<file path="src/rtl/pe_link_pkg.sv">
// Shared definitions for the PE-to-PE data link (transmit and receive ends).
package pe_link_pkg;

    // Default link word width used across the CGRA mesh.
    localparam int LINK_DATA_W = 32;

    // One word as carried on the link.
    typedef logic [LINK_DATA_W-1:0] link_word_t;

endpackage : pe_link_pkg

</file>
<file path="src/rtl/pe_link_tx_if.sv">
// Valid/ready link from a PE transmit FIFO toward the neighbour PE receive register.
interface pe_link_tx_if
    import pe_link_pkg::*;
#(
    parameter int DATA_W = LINK_DATA_W
);

    logic              tx_valid;
    logic [DATA_W-1:0] tx_data;
    logic              tx_ready;

    // Sending side: drives valid/data, observes ready.
    modport master (output tx_valid, output tx_data, input tx_ready);

    // Receiving side: observes valid/data, drives ready.
    modport slave  (input tx_valid, input tx_data, output tx_ready);

endinterface : pe_link_tx_if

</file>
<file path="src/rtl/pe_link_fifo_mem.sv">
// DEPTH x DATA_W register array: one synchronous write port, one asynchronous read port.
module pe_link_fifo_mem
    import pe_link_pkg::*;
#(
    parameter int DATA_W = LINK_DATA_W,
    parameter int DEPTH  = 4,
    localparam int AW    = $clog2(DEPTH)
) (
    input  logic              clock,
    input  logic              we,
    input  logic [AW-1:0]     waddr,
    input  logic [DATA_W-1:0] wdata,
    input  logic [AW-1:0]     raddr,
    output logic [DATA_W-1:0] rdata
);

    logic [DATA_W-1:0] mem [DEPTH];

    // Write the addressed entry on a push.
    // NOTE: storage has no reset; occupancy tracking guarantees no stale entry is ever presented.
    always_ff @(posedge clock) begin
        if (we) begin
            mem[waddr] <= wdata;
        end
    end

    assign rdata = mem[raddr];

endmodule : pe_link_fifo_mem

</file>
<file path="src/rtl/pe_link_tx.sv">
// Transmit end of the PE-to-PE link: buffers PE writeback words in a small FIFO and
// drains them in order over a valid/ready link.
module pe_link_tx
    import pe_link_pkg::*;
#(
    parameter int DATA_W = LINK_DATA_W,
    parameter int DEPTH  = 4,
    localparam int CNT_W = $clog2(DEPTH) + 1,
    localparam int AW    = $clog2(DEPTH)
) (
    input  logic              clock,
    input  logic              reset,
    input  logic              w_enable,
    input  logic [DATA_W-1:0] data_in,
    input  logic              flush,
    pe_link_tx_if.master      link,
    output logic              full,
    output logic              empty,
    output logic [CNT_W-1:0]  count,
    output logic              overflow
);

    logic [AW-1:0]     wr_ptr;
    logic [AW-1:0]     rd_ptr;
    logic [DATA_W-1:0] head;
    logic              push;
    logic              pop;
    logic              mem_we;

    // Flags come from the registered count only, so tx_ready never reaches tx_valid.
    assign empty = (count == '0);
    assign full  = (count == CNT_W'(DEPTH));

    // A pop needs a presented word; a push into a full FIFO is allowed when a pop frees a slot.
    assign pop    = !empty && link.tx_ready;
    assign push   = w_enable && (!full || pop);
    assign mem_we = push && !flush && !reset;

    pe_link_fifo_mem #(
        .DATA_W (DATA_W),
        .DEPTH  (DEPTH)
    ) u_mem (
        .clock (clock),
        .we    (mem_we),
        .waddr (wr_ptr),
        .wdata (data_in),
        .raddr (rd_ptr),
        .rdata (head)
    );

    // Pointer, occupancy and sticky overflow update; reset and flush win over traffic.
    // NOTE: non-blocking assignments keep every register sampling pre-edge values.
    always_ff @(posedge clock) begin
        if (reset || flush) begin
            wr_ptr   <= '0;
            rd_ptr   <= '0;
            count    <= '0;
            overflow <= 1'b0;
        end else begin
            if (push) begin
                wr_ptr <= wr_ptr + AW'(1);
            end
            if (pop) begin
                rd_ptr <= rd_ptr + AW'(1);
            end
            case ({push, pop})
                2'b10:   count <= count + CNT_W'(1);
                2'b01:   count <= count - CNT_W'(1);
                default: count <= count;
            endcase
            if (w_enable && !push) begin
                overflow <= 1'b1;
            end
        end
    end

    // Head word is presented whenever the FIFO holds data; zero when idle.
    assign link.tx_valid = !empty;
    assign link.tx_data  = empty ? '0 : head;

endmodule : pe_link_tx

</file>
<file path="src/flat_wrapper.sv">
// flat-port wrapper written by rule: the top's interface ports become plain ports
module pe_link_tx_flat import pe_link_pkg::*;
#(
    parameter int DATA_W = LINK_DATA_W,
    parameter int DEPTH  = 4,
    localparam int CNT_W = $clog2(DEPTH) + 1,
    localparam int AW    = $clog2(DEPTH)
)
  (clock, reset, w_enable, data_in, flush, full, empty, count, overflow, link_tx_valid, link_tx_data, link_tx_ready);
  pe_link_tx_if #(.DATA_W(DATA_W)) link_i ();
  input  logic clock;
  input  logic reset;
  input  logic w_enable;
  input  logic [DATA_W-1:0] data_in;
  input  logic flush;
  output logic full;
  output logic empty;
  output logic [CNT_W-1:0] count;
  output logic overflow;
  output wire logic [$bits(link_i.tx_valid)-1:0] link_tx_valid;
  output wire logic [$bits(link_i.tx_data)-1:0] link_tx_data;
  input wire logic [$bits(link_i.tx_ready)-1:0] link_tx_ready;
  assign link_tx_valid = link_i.tx_valid;
  assign link_tx_data = link_i.tx_data;
  assign link_i.tx_ready = link_tx_ready;
  pe_link_tx #(.DATA_W(DATA_W), .DEPTH(DEPTH)) u_core (.clock(clock), .reset(reset), .w_enable(w_enable), .data_in(data_in), .flush(flush), .link(link_i), .full(full), .empty(empty), .count(count), .overflow(overflow));
endmodule
</file>
<file path="config.mk">
export PLATFORM = ihp-sg13g2
export DESIGN_NAME = pe_link_tx_flat
export DESIGN_NICKNAME = d
export VERILOG_FILES = /design/src/rtl/pe_link_pkg.sv /design/src/rtl/pe_link_tx_if.sv /design/src/rtl/pe_link_fifo_mem.sv /design/src/rtl/pe_link_tx.sv /design/src/flat_wrapper.sv
export SDC_FILE = /design/constraint.sdc
export NUM_CORES = 1
export LEC_CHECK = 0
export CORE_MARGIN = 25
export CORE_UTILIZATION = 51
export CTS_CLUSTER_DIAMETER = 120
export DETAILED_ROUTE_END_ITERATION = 7
export DONT_BUFFER_PORTS = 1
export PLACE_DENSITY = 0.72
export SYNTH_ARGS = -nofsm -noshare
export SYNTH_HDL_FRONTEND = slang
export SYNTH_SLANG_ARGS = --single-unit
</file>
<file path="constraint.sdc">
create_clock -name clock -period 0.99 [get_ports clock]
set_input_delay 0 -clock clock [delete_from_list [all_inputs] [get_ports clock]]
set_output_delay 0 -clock clock [all_outputs]
set_load 0.1 [all_outputs]
</file>
[Yosys cells after proc, flatten, opt, wreduce, memory -nomap -nowiden]
Memories as Yosys holds them, arrays and structs flattened. A register that Yosys moved wholly into a read port is not among the register bits.
Cells that the tools add are included.
Storage, ports and cells
  register bits: 8
  memory bits (writable): 128
  output and inout bits: 39
  word-level logic and storage cells: 32
  memories kept: 1
Memories
  u_core.u_mem.mem: words 4, bits a word 32, read ports 1, clocked after memory_dff 1, write ports 1, RTL line pe_link_fifo_mem.sv:17  | logic [DATA_W-1:0] mem [DEPTH];
Cells by class
  $add $sub $neg: 4
  eq/ne operators: 3
  mux-type cells: 6
  reduce and logical (&&, ||, !) cells: 14
Operators by type and width (number)
  32-bit 2-to-1 mux: 1
  3-bit one-hot mux with 2 select lines: 1
  1-bit logical AND: 5
  1-bit zero test: 5
  2-bit by 1-bit adder with 2-bit output (second input constant): 2
  2-bit 2-to-1 mux: 2
  3-bit by 1-bit adder with 3-bit output (second input constant): 1
  3-bit == test (second input constant): 1
  3-bit zero test: 1
  3-bit by 1-bit subtractor with 3-bit output (second input constant): 1
  2-bit by 1-bit == test with 1-bit output (second input constant): 1
  2-bit == test (second input constant): 1
  1-bit logical OR: 2
  1-bit 2-to-1 mux: 2
  2-bit nonzero test: 1

[Longest topological paths before layout]
Gate-level depths: netlist (run 1).
  word-level depth: 9
  depth in mapped cells: 7
  mapped depth without buffers: 5

[Modules after synthesis]
From an unflattened synthesis (run 1), not the netlist that was laid out.
Unflattened totals
  cells, all modules: 406
  area, all modules: 11361.8 um^2
By module, submodules not included
  pe_link_fifo_mem: instances 1, cells each 317, area an instance 10211.4 um^2, sequential area each 6270.6 um^2
  pe_link_tx: instances 1, cells each 89, area an instance 1150.3 um^2, sequential area each 391.9 um^2

[Least setup slack after synthesis (run 1)]
OpenSTA, ideal clock, no wires.
  path type: reg-to-output
  start point: register u_core.count[2]
  end point: output link_tx_data[22]
  arrival time: 2.422 ns
  data required time: 0.990 ns
  setup slack: -1.432 ns
  stages on the path, launching flop included: 6
  buffers on the path: 2
  cells stage by stage: dfrbpq_1 > buf_16 > nor3_1 > inv_2 > buf_2 > and2_1
On the way
  word-level cells in the longest chain between the ends: 2
RTL lines
  start: declaration: RTL line pe_link_tx.sv:19  | output logic [CNT_W-1:0] count,
  start signal: assignment: RTL line pe_link_tx.sv:67  | 2'b10: count <= count + CNT_W'(1);
  start signal: assignment: RTL line pe_link_tx.sv:68  | 2'b01: count <= count - CNT_W'(1);
  start signal: assignment: RTL line pe_link_tx.sv:69  | default: count <= count;
  3-bit zero test: RTL line pe_link_tx.sv:31  | assign empty = (count == '0);
  via empty: RTL line flat_wrapper.sv:17  | output logic empty;
  32-bit 2-to-1 mux: RTL line pe_link_tx.sv:79  | assign link.tx_data = empty ? '0 : head;
  end: declaration: RTL line flat_wrapper.sv:21  | output wire logic [$bits(link_i.tx_data)-1:0] link_tx_data;
The timed path passes the listed nets, and every way through them passes these cells.

[Worst setup path after layout (run 1)]
  start point: register u_core.count[1]
  end point: output link_tx_data[0]
On the way
  word-level cells in the longest chain between the ends: 2
RTL lines (RTL line)
  3-bit zero test: pe_link_tx.sv:31
  32-bit 2-to-1 mux: pe_link_tx.sv:79
Every way passes these cells.

==> results.json, run 1 <==
{
  "antenna_found_initial": 0,
  "powerDensity_nw_per_um2": 947,
  "overflow": 0,
  "grt_setup_unrepaired": "yes",
  "dr.pass1.iters": 4,
  "fanout_violations": 1,
  "fin_crit_sh_pct": 129,
  "grt_max_degree": 17,
  "fin_nets": 768,
  "p_total_mw": 17.1,
  "p_seq_share_pct": 50.5,
  "yosysMostFrequentCell": "dfrbpq_1",
  "max_cap_viol_count": 0,
  "slew_violations": 0,
  "max_stage_delay_ns": 0.19,
  "outcome": "finished with violations",
  "violations": "max-fanout violations, negative setup slack",
  "p_clk_share_pct": 40.1,
  "die_w_um": 202,
  "drive_gt1_share_pct": 27.9,
  "grt_usage_pct": 7.24,
  "leakage_nw": 502,
  "p_switching_mw": 2.87,
  "crit_chain": "buf_8 -> nor3_2 -> inv_4 -> buf_8 -> buf_1 -> and2_2 -> buf_16",
  "yosysWarningCount": 1,
  "hpwl_mm": 15.1,
  "synthMuxAreaShare_pct": 30.2,
  "finalWeightedCongestion": 0.479,
  "worstSetupPathType": "register to output port",
  "grt_pass1_wl_mm": 33.6,
  "holdWs_ns": 0.148,
  "synth_compound_area_share_pct": 0.911,
  "syn_avg_cell_area_um2": 28.6,
  "ys_seq_area_share_pct": 57.5,
  "syn_to_final_growth_pct": 53.5,
  "hold_start": "flush",
  "cts-buffers-inserted": 49,
  "switching_share_pct": 16.8,
  "ys_top_cells_by_area": "dfrbpq_1 58%, mux2_1 19%, mux4_1 10%",
  "ir_drop_v": 0.00746,
  "drt.antenna.violating_nets": 0,
  "synth-xor-area-share_pct": 0.494,
  "worstPathArrival_ns": 1.27,
  "synth_top_area_share_pct": 57.5,
  "yosysTopAreaCell": "dfrbpq_1",
  "synth_commonest_cells": "138 x dfrbpq_1, 126 x mux2_1, 35 x and2_1",
  "dr.max_layer_used": "Metal4",
  "ys_seq_elements": 138,
  "finalSetupViolations": 163,
  "startpoint": "u_core.count[1]",
  "slowest_stage": "dfrbpq_2",
  "path_delay_family": "buffers and inverters",
  "wirelength_mm": 22.1,
  "clockRootBuffer": "buf_8",
  "path_buf_inv": 5,
  "vias": 4017,
  "cts_sinks": 138,
  "ys.flop_type": "dfrbpq_1",
  "worstPathRequired_ns": 0.99,
  "io_buffers": 0,
  "diodes": 0,
  "synth_comb_area_leader": "multiplexers",
  "nWellTaps": 0,
  "initial_core_util_pct": 52.7,
  "drt_iter0_drc": 121,
  "cts_buffer_depth": 3,
  "routed_via_density": 5.44,
  "fin_crit_ns": 1.27,
  "cts.htree.levels": 5,
  "dieHeight_um": 202,
  "skew_ns": 0.00533,
  "io_pins": 76,
  "grt_pass1_vias": 4551,
  "p_comb_share_pct": 9.4,
  "worst_slew_pin_slew_ns": 0.425,
  "r2r_start": "u_core.count[0]",
  "cts_tree": "done",
  "intPower_mw": 14.2,
  "die_area_um2": 40700,
  "finalSetupTns_ns": -19.58,
  "wl_metal3_mm": 9.03,
  "fin_ws_ns": -0.283,
  "syn_area_um2": 11700,
  "core_area_um2": 22300,
  "drc": 0,
  "netlist_instances": 411,
  "drt-wirelength-per-cell_um": 29.8,
  "clk_latency_ns": 0.37,
  "cp_common_cell": "buf_8",
  "critPathCaptureType": "output port",
  "critPathMaxFanout": 5,
  "yosys.cell_types.count": 32,
  "rows": 39,
  "hold_viol_final": 0,
  "drt-metal2-wl_mm": 12.9,
  "startpoint_type": "register",
  "wl_metal4_um": 112,
  "clkTransAtPathRegs_ns": 0.02,
  "min_path_type": "input port to register",
  "relSlewSlack_pct": 83.0,
  "fmax_ghz": 0.786,
  "synthSimpleGateAreaFrac_pct": 5.11
}
-- cells by family (layout without fill, tap and decap cells) --
family                    after synthesis  count (layout)
and+or+nand+nor                        66              66
DFF                                   138             138
other                                   1             138
buffers and inverters                  32             223
AOI/OAI and AO/OA                      10              10
xor gates and xnor gates                4               4
muxes                                 160             160
-- worst reg2reg max path: cells and delay by family (launching register included) --
kind	cells	stage delay (ns)
AOI/OAI and AO/OA	1	0.09
and+or+nand+nor	2	0.13
muxes	1	0.16
buffers and inverters	5	0.43
DFF	1	0.19
-- sequential cells by signal (all words and copies together) (netlist names), named ones only --
name	flops
u_core.overflow	1
u_core.wr_ptr	2
u_core.u_mem.mem	128
u_core.count	3
u_core.rd_ptr	2
-- area by class of cell --
type | count | area [µm²]
tie | 138 | 1000
clock buffer | 49 | 1500
inverter | 2 | 18.1
sequential | 138 | 6770
clock inverter | 10 | 54.4
multi-input combinational | 240 | 4390
timing repair buffer | 162 | 4290
fill | 696 | 4260
-- power groups by stage --
stage                     combinational, mW  clock [mW]  sequential, mW
final                                  1.61        6.84            8.61
after detailed placement               1.35           0            8.67
after global routing                   1.71        7.19            8.66
after global placement                 1.33           0            8.63
after floorplan                       0.980           0            8.59
after CTS                              1.59        6.89            8.62
-- path summary, 6_finish.rpt --
| check | endpoint | slack [ns] | cells after the start |
|---|---|---|---|
| max | link_tx_data[0] | -0.28 | 7 |
| max reg2reg | u_core.u_mem.mem[0][25] | -0.13 | 9 |
| min | u_core.u_mem.mem[1][26] | 0.15 | 6 |
| min reg2reg | u_core.overflow | 0.29 | 2 |
-- cells in the final DEF, fill, tap and decap left out, types with 10 or more instances in the layout --
cell           instances
tiehi                138
dfrbpq_1             133
mux2_1               126
buf_16                74
buf_8                 65
dlygate4sd3_1         37
and2_2                33
mux4_1                32
buf_1                 22
inv_1                 10
-- timing repair --
action / CTS / global route
pin swaps: 10 / 7
setup buffers: 30 / 11
endpoints found under the hold margin: 138 / 0
gates resized for setup: 57 / 32
hold buffers: 37 / 0
endpoints found under the setup margin: 135 / 167
-- metrics by stage --
stage	std cells	util, %	worst slack (ns)	instance area (µm²)
CTS	730	79.1	-0.283	17600
finish	739	80.9	-0.283	18000
detailed placement	604	65.6	-0.0389	14600
floorplan	548	-	-0.515	12900
global route	739	80.9	-0.374	18000
global placement	604	65.6	-0.0194	14600
-- layer usage --
layer	track usage [%]	vias to the layer above
Metal1	-	2148
Metal2	18.6	1844
Metal3	11.1	25
Metal4	0.0318	0
Metal5	0	-
(Power assumes the default switching activity.)
==> inputs of run 2 (changes only) <==
--- a/config.mk
+++ b/config.mk
@@ -10,7 +10,7 @@
 export CTS_CLUSTER_DIAMETER = 120
 export DETAILED_ROUTE_END_ITERATION = 7
 export DONT_BUFFER_PORTS = 1
-export PLACE_DENSITY = 0.72
+export PLACE_DENSITY = 0.75
 export SYNTH_ARGS = -nofsm -noshare
 export SYNTH_HDL_FRONTEND = slang
 export SYNTH_SLANG_ARGS = --single-unit
==> run 2 against run 1 <==
The run still ends with max-fanout violations, negative setup slack unresolved. Combinational power is essentially flat. Via count increased by 3.6%. First-iteration DRC count increased by 61%. Sequential power about the same. Cell count fell by 1.1%. Routed wire length grew 7.5%. Critical path type unchanged.
==> results.json, run 2 (same netlist as run 1, synthesis figures left out) <==
{
  "outcome": "finished with violations",
  "violations": "max-fanout violations, negative setup slack",
  "dp.cells": 607,
  "drc": 0,
  "rrSetupSlack_ns": -0.10,
  "instances_no_fill": 731,
  "wirelength_mm": 23.7,
  "layout_commonest_cell": "tiehi",
  "drt.antenna.violating_nets": 0,
  "clockRootBuffer": "buf_8",
  "reg2reg_depth": 7,
  "cts_sinks": 138,
  "cts.htree.levels": 5,
  "holdPathStages": 4,
  "rows": 39,
  "grt_setup_unrepaired": "yes",
  "reg_top3": "u_core.u_mem.mem: 128 flops, u_core.count: 3 flops",
  "fin_ws_ns": -0.235,
  "cts_buffer_depth": 3,
  "clkTransAtPathRegs_ns": 0.03,
  "cts-buffers-inserted": 49,
  "most-common-layout-cells": "138 x tiehi, 134 x dfrbpq_1, 126 x mux2_1",
  "slowest_stage": "dfrbpq_1",
  "ir_drop_v": 0.00725,
  "fin_crit_sh_pct": 124,
  "overflow": 0,
  "hold_viol_final": 0,
  "critPathCaptureType": "output port",
  "dr.pass1.iters": 4,
  "diodes": 0,
  "clk_latency_ns": 0.36,
  "syn_to_final_growth_pct": 52.9,
  "fanout_violations": 1,
  "routed_via_density": 5.69,
  "drive_gt1_share_pct": 28.0,
  "worst_slew_pin_slew_ns": 0.220,
  "cts_tree": "done",
  "skew_ns": 0.00515,
  "dieHeight_um": 202,
  "core_area_um2": 22300,
  "hpwl_mm": 15.8,
  "multi_input_area_um2": 4380,
  "antenna_found_initial": 0,
  "holdWs_ns": 0.0636,
  "initial_core_util_pct": 52.7,
  "cp_common_cell": "buf_2",
  "slew_violations": 0,
  "fin_nets": 760,
  "p_total_mw": 17.1,
  "r2r_end": "u_core.u_mem.mem[2][25]",
  "worstPathArrival_ns": 1.23,
  "finalSetupViolations": 151,
  "critPathMaxFanout": 5,
  "worstPathRequired_ns": 0.99,
  "grt_pass1_wl_mm": 36.2,
  "grt_max_degree": 17,
  "finalSetupTns_ns": -13.81,
  "max_cap_viol_count": 0,
  "vias": 4162,
  "drt-wirelength-per-cell_um": 32.4,
  "top_register": "u_core.u_mem.mem",
  "drt_iter0_drc": 195,
  "die_w_um": 202,
  "largest_reg_flops": 128,
  "hold_start": "flush",
  "fin_crit_ns": 1.23,
  "relSlewSlack_pct": 91.2,
  "crit_chain": "buf_2 -> buf_2 -> mux4_1 -> and2_2 -> buf_16",
  "r2r_start": "u_core.count[2]",
  "die_area_um2": 40700,
  "grt_usage_pct": 7.79,
  "finalWeightedCongestion": 0.485,
  "startpoint_type": "register",
  "min_to": "u_core.u_mem.mem[3][23]",
  "powerDensity_nw_per_um2": 954,
  "nWellTaps": 0,
  "nFillCells": 670,
  "leakage_nw": 511,
  "fmax_ghz": 0.816,
  "io_buffers": 0,
  "max_stage_delay_ns": 0.20,
  "layout.area.seq_um2": 6770,
  "io_pins": 76,
  "min_path_type": "input port to register",
  "worstSetupPathType": "register to output port",
  "grt_pass1_vias": 4749
}
run 2: critical path: cells and delay by family (launching register included):
kind	cells	cell delay (ns)
buffers and inverters	3	0.38
muxes	1	0.16
DFF	1	0.20
and+or+nand+nor	1	0.12
run 2: per-stage QoR:
stage / cell area, µm² / utilization [%] / setup WS [ns]
after floorplan: 12900 / - / -0.515
after global placement: 14700 / 66.1 / -0.0136
after detailed placement: 14700 / 66.1 / -0.0439
after CTS: 17700 / 79.6 / -0.257
after global routing: 18000 / 80.6 / -0.311
final: 18000 / 80.6 / -0.235
run 2: timing repair:
item,4_1_cts,5_1_grt
gates resized for setup,55,15
hold buffers,37,0
pin swaps,12,6
setup buffers,23,9
cloned,0,0
endpoints found under the hold margin,138,0
setup endpoints to repair,99,167
run 2: cell type report:
type / count / share of cell area, %
clock inverters: 10 / 0.303
inverters: 2 / 0.101
repair buffers: 154 / 23.6
flip-flops and latches: 138 / 37.7
multi-input cells: 240 / 24.4
tie cells: 138 / 5.58
clock buffers: 49 / 8.37
run 2: worst max-delay path by stage:
stage / startpoint / to / slack (ns) / cells after the start
after floorplan: u_core.count[2] / link_tx_data[12] / -0.52 / 5
after global placement: u_core.count[2] / u_core.u_mem.mem[3][17] / -0.01 / 6
after detailed placement: u_core.wr_ptr[0] / u_core.u_mem.mem[2][13] / -0.04 / 6
after CTS: register / link_tx_data[9] / -0.26 / 5
after global routing: u_core.count[0] / link_tx_data[20] / -0.31 / 7
final: register / link_tx_data[4] / -0.24 / 5
run 2: report_power, final:
group | internal (mW) | total [mW] | switching (mW)
Sequential | 8.39 | 8.63 | 0.244
Clock | 4.81 | 6.87 | 2.06
Combinational | 0.994 | 1.64 | 0.647
run 2: metal layers:
layer | vias to the layer above | wire [µm] | track usage [%]
Metal1 | 2139 | - | -
Metal2 | 1990 | 14000 | 20.4
Metal3 | 33 | 9520 | 11.7
Metal4 | 0 | 144 | 0
Metal5 | - | 0 | 0
